--- config.mk ---
export PLATFORM = ihp-sg13g2
export DESIGN_NAME = dynamic_display_scanner_flat
export DESIGN_NICKNAME = d
export VERILOG_FILES = /design/src/rtl/dynamic_display_scanner_pkg.sv /design/src/rtl/dynamic_display_scanner_if.sv /design/src/rtl/dynamic_display_scanner_slot_timer.sv /design/src/rtl/dynamic_display_scanner.sv /design/src/flat_wrapper.sv
export SDC_FILE = /design/constraint.sdc
export NUM_CORES = 1
export LEC_CHECK = 0
export ABC_AREA = 1
export ABC_CLOCK_PERIOD_IN_PS = 3800
export BUFFER_PORTS_ARGS = -buffer_cell sg13g2_buf_2
export CAP_MARGIN = 20
export CORE_MARGIN = 35
export CORE_UTILIZATION = 61
export DETAILED_ROUTE_END_ITERATION = 16
export GPL_TIMING_DRIVEN = 1
export PLACE_DENSITY = 0.92
export SLEW_MARGIN = 0
export SYNTH_ARGS = -nofsm -noshare
export SYNTH_HDL_FRONTEND = slang
export SYNTH_SLANG_ARGS = --single-unit
--- constraint.sdc ---
create_clock -name clk -period 3.8 [get_ports clk]
set_clock_uncertainty 0.05 [all_clocks]
set_input_delay 0.19 -clock clk [delete_from_list [all_inputs] [get_ports clk]]
set_output_delay 0.19 -clock clk [all_outputs]
set_load 0.1 [all_outputs]
--- src/rtl/dynamic_display_scanner_pkg.sv ---
// Shared types and constants for the 4-digit 7-segment display scanner.
// Provides the data path typedefs, the default slot/blanking counts, the
// digit byte positions inside the 32-bit input word, the slot phase enum
// and two small decode helpers.
package dynamic_display_scanner_pkg;

  localparam int DD_IN_WIDTH   = 32;
  localparam int DD_OUT_WIDTH  = 8;
  localparam int DD_GATE_WIDTH = 4;
  localparam int COUNT_WIDTH   = 28;
  localparam int DD_DIGIT_NUM  = 4;

  typedef logic [DD_IN_WIDTH-1:0]   DD_InPath;
  typedef logic [DD_OUT_WIDTH-1:0]  DD_OutPath;
  typedef logic [DD_GATE_WIDTH-1:0] DD_GatePath;
  typedef logic [COUNT_WIDTH-1:0]   CountPath;
  typedef logic [1:0]               DigitIdx;

  localparam CountPath DEF_COUNT      = 28'h3000;
  localparam CountPath DD_BLANK_COUNT = 28'd16;

  localparam int LED_0_POS = 24;
  localparam int LED_1_POS = 16;
  localparam int LED_2_POS = 8;
  localparam int LED_3_POS = 0;

  typedef enum logic {
    PH_BLANK,
    PH_SHOW
  } slot_phase_t;

  // Segment byte belonging to digit idx (digit0 sits in the top byte).
  function automatic DD_OutPath digit_byte(input DD_InPath frame, input DigitIdx idx);
    case (idx)
      2'd0:    return frame[LED_0_POS +: DD_OUT_WIDTH];
      2'd1:    return frame[LED_1_POS +: DD_OUT_WIDTH];
      2'd2:    return frame[LED_2_POS +: DD_OUT_WIDTH];
      default: return frame[LED_3_POS +: DD_OUT_WIDTH];
    endcase
  endfunction

  // Active-high one-hot gate for digit idx.
  function automatic DD_GatePath digit_gate(input DigitIdx idx);
    return DD_GatePath'(1) << idx;
  endfunction

endpackage

--- src/rtl/dynamic_display_scanner_if.sv ---
// Bus between the IO register block and the display scanner.
//   enable     : scan enable (upstream -> scanner)
//   ddIn       : four raw segment bytes (upstream -> scanner)
//   segOut     : segment drive for the gated digit (scanner -> pins)
//   gateOut    : one-hot digit gate (scanner -> pins)
//   frameStart : one-cycle pulse after ddIn was captured (scanner -> upstream)
// master = upstream/pin side, slave = the scanner.
interface dynamic_display_scanner_if;
  import dynamic_display_scanner_pkg::*;

  logic       enable;
  DD_InPath   ddIn;
  DD_OutPath  segOut;
  DD_GatePath gateOut;
  logic       frameStart;

  modport master (
    output enable, ddIn,
    input  segOut, gateOut, frameStart
  );

  modport slave (
    input  enable, ddIn,
    output segOut, gateOut, frameStart
  );

endinterface

--- src/rtl/dynamic_display_scanner_slot_timer.sv ---
// Slot timer for the display scanner: owns the in-slot counter, the digit
// index and the BLANK/SHOW phase.
//   clk, rst  : clock, asynchronous active-high reset
//   enable    : low forces the scan back to digit 0, slot start
//   idx       : current digit
//   slotShow  : current cycle is in the SHOW phase of the slot
//   captureEn : this cycle is a frame capture cycle
module dd_slot_timer
  import dynamic_display_scanner_pkg::*;
#(
  parameter CountPath DWELL_CYCLES = DEF_COUNT,
  parameter CountPath BLANK_CYCLES = DD_BLANK_COUNT
) (
  input  logic    clk,
  input  logic    rst,
  input  logic    enable,
  output DigitIdx idx,
  output logic    slotShow,
  output logic    captureEn
);

  CountPath    cnt;
  slot_phase_t phase;

  // Phase is tracked as a register alongside cnt; BLANK_CYCLES >= 1 means
  // cnt == 0 is always BLANK, so re-entering BLANK at slot end is exact.
  always_ff @(posedge clk or posedge rst) begin
    if (rst) begin
      cnt   <= '0;
      idx   <= '0;
      phase <= PH_BLANK;
    end else if (!enable) begin
      cnt   <= '0;
      idx   <= '0;
      phase <= PH_BLANK;
    end else if (cnt == DWELL_CYCLES - CountPath'(1)) begin
      cnt   <= '0;
      idx   <= idx + 2'd1;
      phase <= PH_BLANK;
    end else begin
      cnt <= cnt + CountPath'(1);
      if (cnt + CountPath'(1) == BLANK_CYCLES) begin
        phase <= PH_SHOW;
      end
    end
  end

  assign slotShow  = (phase == PH_SHOW);
  assign captureEn = enable && (idx == '0) && (cnt == '0);

endmodule

--- src/rtl/dynamic_display_scanner.sv ---
// Time-multiplexing driver for a 4-digit 7-segment display. Latches the
// 32-bit segment word once per frame and scans the digits one slot at a
// time, with a blanking gap at the start of every slot.
//   clk, rst : clock, asynchronous active-high reset
//   bus      : slave side of dynamic_display_scanner_if (enable, ddIn in;
//              segOut, gateOut, frameStart out, all registered)
// ACTIVE_LOW selects inverted pin polarity (inactive = all ones).
module dynamic_display_scanner
  import dynamic_display_scanner_pkg::*;
#(
  parameter CountPath DWELL_CYCLES = DEF_COUNT,
  parameter CountPath BLANK_CYCLES = DD_BLANK_COUNT,
  parameter logic     ACTIVE_LOW   = 1'b1
) (
  input logic clk,
  input logic rst,
  dynamic_display_scanner_if.slave bus
);

  localparam DD_OutPath  SEG_POL  = ACTIVE_LOW ? '1 : '0;
  localparam DD_GatePath GATE_POL = ACTIVE_LOW ? '1 : '0;

  generate
    if (BLANK_CYCLES == '0) begin : g_blank_too_small
      $error("BLANK_CYCLES must be at least 1");
    end
    if (BLANK_CYCLES >= DWELL_CYCLES) begin : g_blank_too_large
      $error("BLANK_CYCLES must be less than DWELL_CYCLES");
    end
  endgenerate

  DigitIdx    idx;
  logic       slotShow;
  logic       captureEn;
  DD_InPath   frame;
  DD_OutPath  seg_next;
  DD_GatePath gate_next;

  dd_slot_timer #(
    .DWELL_CYCLES(DWELL_CYCLES),
    .BLANK_CYCLES(BLANK_CYCLES)
  ) u_timer (
    .clk      (clk),
    .rst      (rst),
    .enable   (bus.enable),
    .idx      (idx),
    .slotShow (slotShow),
    .captureEn(captureEn)
  );

  // enable gates the decode so the pins blank on the very next edge, even
  // though the timer state only returns to slot start on that same edge.
  always_comb begin
    seg_next  = '0;
    gate_next = '0;
    if (bus.enable && slotShow) begin
      seg_next  = digit_byte(frame, idx);
      gate_next = digit_gate(idx);
    end
  end

  always_ff @(posedge clk or posedge rst) begin
    if (rst) begin
      frame          <= '0;
      bus.frameStart <= 1'b0;
      bus.segOut     <= SEG_POL;
      bus.gateOut    <= GATE_POL;
    end else begin
      bus.frameStart <= captureEn;
      if (captureEn) begin
        frame <= bus.ddIn;
      end
      bus.segOut  <= seg_next ^ SEG_POL;
      bus.gateOut <= gate_next ^ GATE_POL;
    end
  end

endmodule

--- src/flat_wrapper.sv ---
// flat-port wrapper written by rule: the top's interface ports become plain ports
module dynamic_display_scanner_flat import dynamic_display_scanner_pkg::*;
#(
  parameter CountPath DWELL_CYCLES = DEF_COUNT,
  parameter CountPath BLANK_CYCLES = DD_BLANK_COUNT,
  parameter logic     ACTIVE_LOW   = 1'b1
)
  (clk, rst, bus_enable, bus_ddIn, bus_segOut, bus_gateOut, bus_frameStart);
  dynamic_display_scanner_if bus_i ();
  input logic clk;
  input logic rst;
  input wire logic [$bits(bus_i.enable)-1:0] bus_enable;
  input wire logic [$bits(bus_i.ddIn)-1:0] bus_ddIn;
  output wire logic [$bits(bus_i.segOut)-1:0] bus_segOut;
  output wire logic [$bits(bus_i.gateOut)-1:0] bus_gateOut;
  output wire logic [$bits(bus_i.frameStart)-1:0] bus_frameStart;
  assign bus_i.enable = bus_enable;
  assign bus_i.ddIn = bus_ddIn;
  assign bus_segOut = bus_i.segOut;
  assign bus_gateOut = bus_i.gateOut;
  assign bus_frameStart = bus_i.frameStart;
  dynamic_display_scanner #(.DWELL_CYCLES(DWELL_CYCLES), .BLANK_CYCLES(BLANK_CYCLES), .ACTIVE_LOW(ACTIVE_LOW)) u_core (.clk(clk), .rst(rst), .bus(bus_i));
endmodule
--- ihp-sg13g2_excerpts/config.mk ---
# From ihp-sg13g2/config.mk (excerpt)
# The design's config.mk overrides what is set with ?=.
export DONT_USE_CELLS += \
sg13g2_lgcp_1 \
sg13g2_sighold \
sg13g2_slgcp_1 \
sg13g2_dfrbp_2
export IO_PLACER_V ?= Metal2
export IO_PLACER_H ?= Metal3
export CORE_MARGIN ?= 17.5
export PLACE_DENSITY ?= 0.65
export MIN_ROUTING_LAYER    ?= Metal2
export MAX_ROUTING_LAYER    ?= Metal5
--- ihp-sg13g2_excerpts/tech.lef ---
# From ihp-sg13g2/lef/sg13g2_tech.lef (excerpt)
LAYER Metal1
  TYPE ROUTING ;
  DIRECTION HORIZONTAL ;
  PITCH 0.42 ;
  WIDTH 0.16 ;
END Metal1
LAYER Metal2
  TYPE ROUTING ;
  DIRECTION VERTICAL ;
  PITCH 0.48 ;
  WIDTH 0.20 ;
END Metal2
LAYER Metal3
  TYPE ROUTING ;
  DIRECTION HORIZONTAL ;
  PITCH 0.42 ;
  WIDTH 0.20 ;
END Metal3
LAYER Metal4
  TYPE ROUTING ;
  DIRECTION VERTICAL ;
  PITCH 0.48 ;
  WIDTH 0.20 ;
END Metal4
LAYER Metal5
  TYPE ROUTING ;
  DIRECTION HORIZONTAL ;
  PITCH 0.42 ;
  WIDTH 0.20 ;
END Metal5
# From ihp-sg13g2/lef/sg13g2_stdcell.lef (excerpt)
SITE CoreSite
  CLASS CORE ;
  SIZE 0.48 BY 3.78 ;
END CoreSite
--- ihp-sg13g2_excerpts/setRC.tcl ---
# From ihp-sg13g2/setRC.tcl (excerpt)
# Resistance in kohm and capacitance in pF, per um of wire. Final timing uses extracted values instead.
set_layer_rc -layer Metal2 -resistance 2.53519E-03 -capacitance 1.69121E-04
set_layer_rc -layer Metal3 -resistance 1.54329E-03 -capacitance 1.82832E-04
set_layer_rc -layer Metal4 -resistance 6.31424E-04 -capacitance 1.66454E-04
set_layer_rc -layer Metal5 -resistance 6.84051E-04 -capacitance 8.57431E-05
set_wire_rc -signal -resistance 2.07259E-03 -capacitance 1.73072E-04
set_wire_rc -clock -resistance 2.48603E-03 -capacitance 1.44812E-04
--- ihp-sg13g2_excerpts/cells.lib ---
/* Excerpt of the cell library that the flow read, with its values unchanged. Cells: for some kinds
   of gate, the type with the most instances after synthesis (run 1). Some cells of the worst setup
   path after synthesis (run 1) are included. Delay tables are given for some arcs of that path, cut
   to the rows and columns near its slews and loads. Of an arc's conditions, only those that set its
   delay on the path are kept. Further tables are examples, with their first few index points only.
   Everything else is left out. */
/* ihp-sg13g2/lib/sg13g2_stdcell_typ_1p20V_25C.lib */
library (sg13g2_stdcell_typ_1p20V_25C) {
  delay_model : table_lookup;
  capacitive_load_unit (1,pf);
  leakage_power_unit : "1pW";
  time_unit : "1ns";
  voltage_unit : "1V";
  nom_temperature : 25;
  nom_voltage : 1.2;
  operating_conditions (sg13g2_stdcell_typ_1p20V_25C) {
    process : 1;
    temperature : 25;
    voltage : 1.2;
  }
  lu_table_template (TIMING_DELAY_7x7ds1) {
    variable_1 : input_net_transition;
    variable_2 : total_output_net_capacitance;
  }
  power_lut_template (passive_POWER_7x1ds1) {
    variable_1 : input_transition_time;
  }
  cell (sg13g2_a21oi_1) {
    area : 9.072;
    pin (Y) {
      direction : "output";
      function : "!((A1*A2)+B1)";
      max_capacitance : 0.3;
      timing () {
        related_pin : "A1";
        timing_sense : negative_unate;
        timing_type : combinational;
        cell_rise (TIMING_DELAY_7x7ds1) {
          index_1 ("0.0186, 0.0966, 0.174");
          index_2 ("0.001, 0.0234, 0.039");
          values ( \
            "0.0469102, 0.178703, 0.268736", \
            "0.0726478, 0.211162, 0.301619", \
            "0.0867366, 0.238452, 0.33006" \
          );
        }
      }
    }
    pin (A1) {
      direction : "input";
      capacitance : 0.00301392;
    }
    pin (A2) {
      direction : "input";
      capacitance : 0.00304949;
    }
    pin (B1) {
      direction : "input";
      capacitance : 0.00287829;
    }
  }
  cell (sg13g2_dfrbpq_1) {
    area : 48.9888;
    cell_leakage_power : 510.516;
    pin (Q) {
      direction : "output";
      function : "IQ";
      max_capacitance : 0.3;
      timing () {
        related_pin : "CLK";
        timing_sense : non_unate;
        timing_type : rising_edge;
        cell_rise (TIMING_DELAY_7x7ds1) {
          index_1 ("0.0186, 0.0966");
          index_2 ("0.001, 0.0234");
          values ( \
            "0.156312, 0.221556", \
            "0.193883, 0.259702" \
          );
        }
      }
    }
    pin (CLK) {
      direction : "input";
      capacitance : 0.00276968;
      internal_power () {
        rise_power (passive_POWER_7x1ds1) {
          index_1 ("0.0186, 0.0966");
          values ( \
            "0.0110468, 0.0106605" \
          );
        }
      }
    }
    pin (D) {
      direction : "input";
      capacitance : 0.00141962;
    }
    pin (RESET_B) {
      direction : "input";
      capacitance : 0.00508666;
    }
    ff (IQ,IQN) {
      clear : "RESET_B'";
      clocked_on : "CLK";
      next_state : "D";
    }
  }
  cell (sg13g2_inv_1) {
    area : 5.4432;
    cell_leakage_power : 63.0032;
    pin (Y) {
      direction : "output";
      function : "!(A)";
      max_capacitance : 0.3;
    }
    pin (A) {
      direction : "input";
      capacitance : 0.00286745;
    }
  }
  cell (sg13g2_nand3_1) {
    area : 9.072;
    pin (Y) {
      direction : "output";
      function : "!(A*B*C)";
      max_capacitance : 0.3;
      timing () {
        related_pin : "C";
        timing_sense : negative_unate;
        timing_type : combinational;
        cell_fall (TIMING_DELAY_7x7ds1) {
          index_1 ("0.0186, 0.0966");
          index_2 ("0.001, 0.0234, 0.039");
          values ( \
            "0.0571511, 0.192513, 0.285443", \
            "0.0828929, 0.223763, 0.317191" \
          );
        }
      }
    }
    pin (A) {
      direction : "input";
      capacitance : 0.00287977;
    }
    pin (B) {
      direction : "input";
      capacitance : 0.00300949;
    }
    pin (C) {
      direction : "input";
      capacitance : 0.00297917;
    }
  }
  cell (sg13g2_nand4_1) {
    area : 10.8864;
    pin (Y) {
      direction : "output";
      function : "!(A*B*C*D)";
      max_capacitance : 0.3;
      timing () {
        related_pin : "A";
        timing_sense : negative_unate;
        timing_type : combinational;
        cell_fall (TIMING_DELAY_7x7ds1) {
          index_1 ("0.0966, 0.174");
          index_2 ("0.001, 0.0234, 0.039");
          values ( \
            "0.0832838, 0.269501, 0.392465", \
            "0.101703, 0.302745, 0.426483" \
          );
        }
      }
    }
    pin (A) {
      direction : "input";
      capacitance : 0.00287103;
    }
    pin (B) {
      direction : "input";
      capacitance : 0.00301034;
    }
    pin (C) {
      direction : "input";
      capacitance : 0.00302907;
    }
    pin (D) {
      direction : "input";
      capacitance : 0.00299934;
    }
  }
  cell (sg13g2_nor2_1) {
    area : 7.2576;
    cell_leakage_power : 82.9235;
    pin (Y) {
      direction : "output";
      function : "!(A+B)";
      max_capacitance : 0.3;
    }
    pin (A) {
      direction : "input";
      capacitance : 0.00304068;
    }
    pin (B) {
      direction : "input";
      capacitance : 0.00291906;
    }
  }
  cell (sg13g2_nor2_2) {
    area : 10.8864;
    pin (Y) {
      direction : "output";
      function : "!(A+B)";
      max_capacitance : 0.3;
      timing () {
        related_pin : "B";
        timing_sense : negative_unate;
        timing_type : combinational;
        cell_rise (TIMING_DELAY_7x7ds1) {
          index_1 ("0.0186, 0.0966, 0.174");
          index_2 ("0.001, 0.0234");
          values ( \
            "0.0310609, 0.0993172", \
            "0.0515849, 0.133242", \
            "0.062146, 0.161613" \
          );
        }
      }
    }
    pin (A) {
      direction : "input";
      capacitance : 0.00580332;
    }
    pin (B) {
      direction : "input";
      capacitance : 0.00560432;
    }
  }
  cell (sg13g2_nor3_2) {
    area : 16.3296;
    pin (Y) {
      direction : "output";
      function : "!(A+B+C)";
      max_capacitance : 0.6;
      timing () {
        related_pin : "C";
        timing_sense : negative_unate;
        timing_type : combinational;
        cell_rise (TIMING_DELAY_7x7ds1) {
          index_1 ("0.0186, 0.0966, 0.174, 0.3294");
          index_2 ("0.001, 0.0468");
          values ( \
            "0.0462979, 0.253526", \
            "0.0695274, 0.282839", \
            "0.0837911, 0.313448", \
            "0.103388, 0.372808" \
          );
        }
      }
    }
    pin (A) {
      direction : "input";
      capacitance : 0.00575969;
    }
    pin (B) {
      direction : "input";
      capacitance : 0.0057518;
    }
    pin (C) {
      direction : "input";
      capacitance : 0.00557185;
    }
  }
  cell (sg13g2_xnor2_1) {
    area : 14.5152;
    pin (Y) {
      direction : "output";
      function : "!(A^B)";
      max_capacitance : 0.3;
      timing () {
        related_pin : "B";
        timing_sense : positive_unate;
        timing_type : combinational;
        when : "A";
        cell_fall (TIMING_DELAY_7x7ds1) {
          index_1 ("0.0186, 0.0966, 0.174");
          index_2 ("0.001, 0.0234");
          values ( \
            "0.0719399, 0.16319", \
            "0.103958, 0.197621", \
            "0.124748, 0.219568" \
          );
        }
      }
    }
    pin (A) {
      direction : "input";
      capacitance : 0.00562179;
    }
    pin (B) {
      direction : "input";
      capacitance : 0.00508831;
    }
  }
}
# The excerpt's cells in the synthesized netlist (run 1)
# synth_cells_by_type
lib_cell,n,area_um2
dfrbpq_1,76,3723.1
nor2_1,41,297.6
inv_1,39,212.3
nand3_1,13,117.9
a21oi_1,12,108.9
xnor2_1,7,101.6
nand4_1,7,76.2
nor3_2,3,49.0
nor2_2,3,32.7
types not in the excerpt (14),125,1398.3
all cells,326,6117.6

# Cell delays on the worst setup path before layout (run 1)
# No wires, ideal clock.
# synth_path_start
kind,flip-flop to flip-flop
launch_clock_arrival_ns,0.0000
# synth_path_arcs
lib_cell,arc,edges,in_slew_ns,fanout,load_pF,cell_delay_ns,out_arrival_ns
dfrbpq_1,CLK -> Q,rise -> rise,0.0000,3,0.0117,0.1785,0.1785
nand2_2,A -> Y,rise -> fall,0.0583,3,0.0111,0.0628,0.2413
nor3_2,C -> Y,fall -> rise,0.0514,5,0.0147,0.1190,0.3603
nand4_1,A -> Y,rise -> fall,0.1307,4,0.0136,0.2001,0.5604
nor3_2,C -> Y,fall -> rise,0.1924,3,0.0088,0.1262,0.6866
nand4_1,A -> Y,rise -> fall,0.1155,4,0.0165,0.2189,0.9054
nor3_2,C -> Y,fall -> rise,0.2183,4,0.0140,0.1578,1.0632
nand3_1,A -> Y,rise -> fall,0.1484,3,0.0112,0.1530,1.2163
nor2_2,B -> Y,fall -> rise,0.1318,3,0.0117,0.0994,1.3157
nand2_2,A -> Y,rise -> fall,0.0839,4,0.0188,0.0912,1.4068
nor2_2,B -> Y,fall -> rise,0.0764,2,0.0059,0.0634,1.4702
nand3_1,A -> Y,rise -> fall,0.0527,2,0.0079,0.0988,1.5690
xnor2_1,B -> Y,fall -> fall,0.0934,2,0.0056,0.1219,1.6909
nor2_1,A -> Y,fall -> rise,0.0562,1,0.0031,0.0660,1.7568
nand3_1,C -> Y,rise -> fall,0.0481,1,0.0030,0.0794,1.8363
a21oi_1,A1 -> Y,fall -> rise,0.0567,1,0.0014,0.0620,1.8982
# synth_capture
t_arrival_ns,1.8982
required_ns,3.6214
slack_ns,1.7231

==> impl_metrics.env, run 1 <==
export IMPL_cts_hold_buf=24
export IMPL_synth_seq_area_share_pct=60.9
export IMPL_use_metal4_pct=0.245
export IMPL_n_fill_cell=324
export IMPL_die_y_um=170
export IMPL_worst_slew_pin_slew_ns=0.384
export IMPL_routedWlPerCell_um=29.9
export IMPL_reg2regPathDepth=14
export IMPL_ant_nets=0
export IMPL_metal3_usage_pct=8.07
export IMPL_fmax_mhz=404
export IMPL_num_io_pins=48
export IMPL_portBuffers=47
export IMPL_holdPathStages=2
export IMPL_final_max_slew_viol_count=0
export IMPL_drv_cap=0
export IMPL_coreArea_um2=9430
export IMPL_hp_class="primary input to register"
export IMPL_synth_area_top_cells="dfrbpq_1 61%, mux2_1 9.5%, nor2_1 4.9%"
export IMPL_fin_nets=469
export IMPL_synthToLayoutAreaGrowth_pct=22.7
export IMPL_routed_via_density=6.31
export IMPL_synth_cell_area_um2=6120
export IMPL_drt_first_pass_iters=4
export IMPL_power_density_nw_per_um2=272
export IMPL_yosys_warnings=1
export IMPL_grt_pass1_wl_um=19500
export IMPL_cts_root_buf="buf_4"
export IMPL_die_w_um=170
export IMPL_routed_wl_um=13000
export IMPL_synth_commonest_cells="76 x dfrbpq_1, 41 x nor2_1, 39 x inv_1, 35 x nand2_1, 32 x mux2_1"
export IMPL_drt_initial_drc_count=164
export IMPL_postCtsSetupBuffers=0
export IMPL_drive_gt1_share_pct=16.7
export IMPL_grt_pass1_vias=2716
export IMPL_cp_required_ns=3.94
export IMPL_gp_congestion=0.522
export IMPL_use_metal2_pct=17.2
export IMPL_finalHoldViolCount=0
export IMPL_clock_sinks=76
export IMPL_leakagePower_uw=0.184
export IMPL_cp_max_fo=5
export IMPL_power_uw=2040
export IMPL_dieArea_um2=29000
export IMPL_ys_types=23
export IMPL_antenna_found_initial=0
export IMPL_grt_max_degree=17
export IMPL_num_vias=2751
export IMPL_drv_fanout=1
export IMPL_min_period_ns=2.48
export IMPL_cp_arrival_ns=2.62
export IMPL_synth_fp_nets=361
export IMPL_placementRows=25
export IMPL_post_cts_resized=0
export IMPL_yosysTopAreaCell="dfrbpq_1"
export IMPL_synth_most_common_cell="dfrbpq_1"
export IMPL_htreeDepth=4
export IMPL_violations="max-fanout violations"
export IMPL_outcome="finished, violations left"
export IMPL_clk_pin_slew_ns=0.03
export IMPL_syn_avg_cell_area_um2=18.8
export IMPL_setup_violations=0
export IMPL_route_metal4_wl_um=926
export IMPL_cts_made_buffers=17
export IMPL_wl_metal3_um=4630
export IMPL_busiest_layer="Metal2"
export IMPL_rsz0062_at_grt="false"
export IMPL_place_hpwl_um=8900
export IMPL_start_kind="register"
export IMPL_synthFlopType="dfrbpq_1"
export IMPL_drc=0
export IMPL_path_class="register to register"
export IMPL_tap_cells=0
export IMPL_metal2_length_um=7450
export IMPL_ys_ff_latch=76
export IMPL_slew_headroom_pct=84.7
export IMPL_ir_drop_mv=2.05
export IMPL_yosys_area_top_type_share_pct=60.9
export IMPL_cts_tree="done"
export IMPL_grt_usage_pct=6.12
export IMPL_endpoint_kind="register"
export IMPL_num_antenna_cells=0
export IMPL_overflow=0
export IMPL_synth_cells=326
export IMPL_finalSetupTns_ns=0
export IMPL_clockBufferDepth=2
export IMPL_start_util_pct=64.8
export IMPL_clk_latency_ns=0.33
export IMPL_fin_crit_sh_pct=65.1
[sequential cells by signal, indices dropped and copies added (netlist names)]
signal                   cells
u_core.bus.segOut            8
u_core.u_timer.idx           2
u_core.bus.gateOut           4
u_core.u_timer.cnt          28
u_core.frame                32
u_core.bus.frameStart        1
u_core.u_timer.slotShow      1
[power breakdown]
part	switching, uW	internal, uW	total [uW]
sequential	58.6	1260	1320
clock	211	320	531
combinational	80.6	110	190
total	350	1690	2040
[cell usage in the layout, fill, tap and decap left out, drive strengths merged]
| cell type | count |
|---|---|
| dfrbpq | 76 |
| nor2b | 5 |
| dlygate4sd3 | 27 |
| a21oi | 12 |
| nor3 | 13 |
| nand3 | 13 |
| nand2 | 37 |
| buf | 86 |
| nor2 | 44 |
| a22oi | 16 |
| xnor2 | 7 |
| inv | 44 |
| nand4 | 7 |
| o21ai | 4 |
| mux2 | 32 |
| xor2 | 1 |
| and2 | 3 |
| and3 | 2 |
| nor4 | 4 |
| nand2b | 3 |
[worst max-delay path, stage by stage, from the launching register on]
cell and delay, ns:
dfrbpq_1 0.20, nand2_2 0.09, nor3_2 0.15, nand4_1 0.24, nor3_2 0.14, nand4_1 0.26
nor3_2 0.19, nand3_1 0.18, nor2_2 0.12, nand4_1 0.14, nor2_1 0.16, xnor2_1 0.14
nor2b_1 0.13, nand3_1 0.08, a21oi_1 0.07
[final timing paths]
| kind | from | to | slack (ns) |
|---|---|---|---|
| max | u_core.u_timer.cnt[1] | u_core.u_timer.slotShow | 1.32 |
| min | bus_ddIn[19] | u_core.frame[19] | 0.02 |
| max reg2reg | u_core.u_timer.cnt[1] | u_core.u_timer.slotShow | 1.32 |
| min reg2reg | u_core.u_timer.cnt[0] | u_core.u_timer.cnt[0] | 0.25 |
| max in group asynchronous | rst | u_core.bus.gateOut[1] | 2.48 |
| min in group asynchronous | rst | u_core.bus.frameStart | 0.17 |
[cell families after synthesis]
logic type	share of synthesized area, %
flops	60.9
buf+inv	4.42
mux	9.49
compound gates	5.21
xor+xnor	1.90
simple gates	18.1
[per-stage QoR]
| stage | setup WS (ns) | hold WS, ns | instances | utilization (%) | cell area (um^2) |
|---|---|---|---|---|---|
| global placement | 1.56 | 0.219 | 388 | 70.5 | 6650 |
| global route | 1.07 | 0.000265 | 436 | 79.6 | 7510 |
| detailed placement | 1.36 | 0.235 | 388 | 70.5 | 6650 |
| floorplan | 1.72 | 0.208 | 326 | - | 6120 |
| CTS | 1.35 | 0.000559 | 433 | 79.1 | 7460 |
| finish | 1.32 | 0.0224 | 436 | 79.6 | 7510 |
[final cells by class]
class	count	area (um^2)	area share [%]
flip-flops and latches	76	3720	49.6
multi-input cells	203	2120	28.3
repair buffers	96	1030	13.7
clock buffers	17	392	5.22
inverters	40	220	2.92
clock inverters	4	21.8	0.290
[layer usage]
layer   vias up  share of wire [%]
Metal2     1280                 57
Metal4        2                7.1
Metal1     1368                  -
Metal5        -               0.15
Metal3      101                 36
Power figures use the tool's default switching activity.
==> run 2: changes to the inputs <==
--- a/config.mk
+++ b/config.mk
@@ -6,14 +6,14 @@
 export NUM_CORES = 1
 export LEC_CHECK = 0
 export ABC_AREA = 1
-export ABC_CLOCK_PERIOD_IN_PS = 3800
+export ABC_CLOCK_PERIOD_IN_PS = 2400
 export BUFFER_PORTS_ARGS = -buffer_cell sg13g2_buf_2
 export CAP_MARGIN = 20
 export CORE_MARGIN = 35
-export CORE_UTILIZATION = 61
+export CORE_UTILIZATION = 57
 export DETAILED_ROUTE_END_ITERATION = 16
 export GPL_TIMING_DRIVEN = 1
-export PLACE_DENSITY = 0.92
+export PLACE_DENSITY = 0.87
 export SLEW_MARGIN = 0
 export SYNTH_ARGS = -nofsm -noshare
 export SYNTH_HDL_FRONTEND = slang
==> constraint.sdc (replaced) <==
create_clock -name clk -period 2.4 [get_ports clk]
set_clock_uncertainty 0.05 [all_clocks]
set_input_delay 0.12 -clock clk [delete_from_list [all_inputs] [get_ports clk]]
set_output_delay 0.12 -clock clk [all_outputs]
set_load 0.1 [all_outputs]
==> run 2 against run 1 <==
  * The flow still finishes with violations (max-fanout violations)
  * Routed wire length up 4.4%
  * Fmax up 3.4%
  * Global-route usage down 0.26 points
  * Critical path depth up 4
  * Core utilization down 3.0 points
  * Cell count up 5.7%
  * Non-clock buffer count up 25
  * Die area up 4.1%
  * Clock power up 59%
  * Worst hold slack better by 0.0024 ns
  * Sequential share of layout area down 1.6 points
  * Critical endpoint unchanged
==> impl_metrics.env, run 2 (synthesis gave the netlist of run 1 again) <==
export IMPL_placementRows=26
export IMPL_finalHoldViolCount=0
export IMPL_overflow=0
export IMPL_dieArea_um2=30100
export IMPL_start_kind="register"
export IMPL_clk_latency_ns=0.33
export IMPL_mostFrequentLayoutCells="74 x dfrbpq_1, 48 x buf_2, 42 x inv_1"
export IMPL_path_class="register to register"
export IMPL_gp_congestion=0.515
export IMPL_min_period_ns=2.39
export IMPL_final_util_pct=76.6
export IMPL_largest_register_ffs=32
export IMPL_htreeDepth=4
export IMPL_num_antenna_cells=0
export IMPL_drc=0
export IMPL_cts_made_buffers=17
export IMPL_fin_nets=494
export IMPL_endpoint_kind="register"
export IMPL_die_y_um=174
export IMPL_drive_gt1_share_pct=17.6
export IMPL_final_max_slew_viol_count=0
export IMPL_outcome="finished, violations left"
export IMPL_num_io_pins=48
export IMPL_tap_cells=0
export IMPL_die_w_um=174
export IMPL_setup_slack_ns=0.00562
export IMPL_reg2regPathDepth=18
export IMPL_rsz0062_at_grt="true"
export IMPL_synthToLayoutAreaGrowth_pct=26.9
export IMPL_p_sw_share_pct=17.1
export IMPL_p_sw_uw=554
export IMPL_preCtsSetupSlack_ns=0.0956
export IMPL_grt_max_degree=17
export IMPL_worst_slew_pin_slew_ns=0.350
export IMPL_fmax_mhz=418
export IMPL_cp_required_ns=2.55
export IMPL_grt_pass1_vias=2847
export IMPL_num_vias=2972
export IMPL_ir_drop_mv=8.69
export IMPL_drv_fanout=1
export IMPL_cp_max_fo=4
export IMPL_holdWs_ns=0.0247
export IMPL_setup_violations=0
export IMPL_slew_headroom_pct=86.0
export IMPL_portBuffers=47
export IMPL_routedWlPerCell_um=29.5
export IMPL_clock_sinks=76
export IMPL_grt_pass1_wl_um=20100
export IMPL_clockBufferDepth=2
export IMPL_drv_cap=0
export IMPL_place_hpwl_um=8800
export IMPL_grt_usage_pct=5.87
export IMPL_leakagePower_uw=0.219
export IMPL_hp_class="primary input to asynchronous set/reset pin"
export IMPL_routed_via_density=6.45
export IMPL_seqPwrFrac_pct=64.4
export IMPL_power_density_nw_per_um2=416
export IMPL_drt_initial_drc_count=297
export IMPL_cts_tree="done"
export IMPL_p_clk_share_pct=26.1
export IMPL_antenna_found_initial=0
export IMPL_cts_root_buf="buf_4"
export IMPL_reg_top3="u_core.frame (32), u_core.u_timer.cnt (28), u_core.bus.segOut (8)"
export IMPL_layout_commonest_cell="dfrbpq_1"
export IMPL_violations="max-fanout violations"
export IMPL_fin_crit_sh_pct=99.8
export IMPL_top_register="u_core.frame"
export IMPL_ant_nets=0
export IMPL_routed_wl_um=13600
export IMPL_clk_pin_slew_ns=0.03
export IMPL_finalSetupTns_ns=0
export IMPL_p_int_uw=2680
export IMPL_pwr_share_comb_pct=9.5
export IMPL_cp_arrival_ns=2.54
export IMPL_drt_first_pass_iters=6
export IMPL_coreArea_um2=10100
export IMPL_start_util_pct=60.3
==> run 2: cell types whose count changed in the layout (fill, tap and decap cells not counted), sizes merged <==
| cell | before | now |
|---|---|---|
| dlygate4sd3 | 27 | 33 |
| buf | 86 | 105 |
==> run 2: worst max-delay path, cell delays in order, from the launching register on <==
cell and delay, ns:
dfrbpq_2 0.19, nand2_2 0.06, nor3_2 0.12, nand4_1 0.24, nor3_2 0.17, nand4_1 0.20
nor3_2 0.17, nand3_1 0.17, nor2_2 0.12, nand2_2 0.11, nor2_2 0.13, nand2b_1 0.12
buf_1 0.10, nand2b_1 0.04, nand2_1 0.07, nand2_1 0.06, nor2_1 0.04, nand3_1 0.05
a21oi_1 0.06
==> run 2: power by group through the flow <==
| stage | logic, uW | registers [uW] | clock network, uW |
|---|---|---|---|
| 2_1_floorplan | 187 | 2070 | 0 |
| 3_3_place_gp | 246 | 2080 | 0 |
| 3_5_place_dp | 259 | 2090 | 0 |
| 4_1_cts | 297 | 2080 | 840 |
| 5_1_grt | 329 | 2100 | 898 |
| 6_report | 307 | 2080 | 844 |
==> run 2: layout make-up <==
type | count | area [um^2]
clock buffers | 17 | 392
flip-flops and latches | 76 | 3730
multi-input cells | 203 | 2140
repair buffers | 121 | 1260
clock inverters | 4 | 21.8
inverters | 40 | 221
fillers | 347 | 2380
==> run 2: path summary, 6_finish.rpt <==
check / start / end / slack (ns)
max: u_core.u_timer.cnt[0] / u_core.u_timer.slotShow / 0.006
min: rst / u_core.u_timer.cnt[23] / 0.02
max reg2reg: u_core.u_timer.cnt[0] / u_core.u_timer.slotShow / 0.006
min reg2reg: u_core.u_timer.slotShow / u_core.u_timer.slotShow / 0.25
max in group asynchronous: rst / u_core.frame[4] / 1.53
min in group clk: u_core.u_timer.slotShow / u_core.u_timer.slotShow / 0.25
==> run 2: metal layers <==
layer	up-vias	global-route usage, %	wire, um
Metal1	1414	-	-
Metal2	1366	15.7	7220
Metal3	188	8.34	5270
Metal4	4	0.215	1100
Metal5	-	0	15
==> run 2: timing repair <==
item | 4_1_cts | 5_1_grt
setup buffers | 0 | 17
endpoints found under the hold margin | 33 | 0
endpoints found under the setup margin | 0 | 4
resized for setup | 0 | 8
hold buffers | 33 | 0
==> run 2: stage by stage <==
step | power, uW | instance area [um^2] | std cells
after detailed placement | 2350 | 6670 | 390
after CTS | 3210 | 7620 | 444
after global routing | 3330 | 7770 | 461
final | 3230 | 7770 | 461
after global placement | 2320 | 6670 | 390
after floorplan | 2250 | 6120 | 326
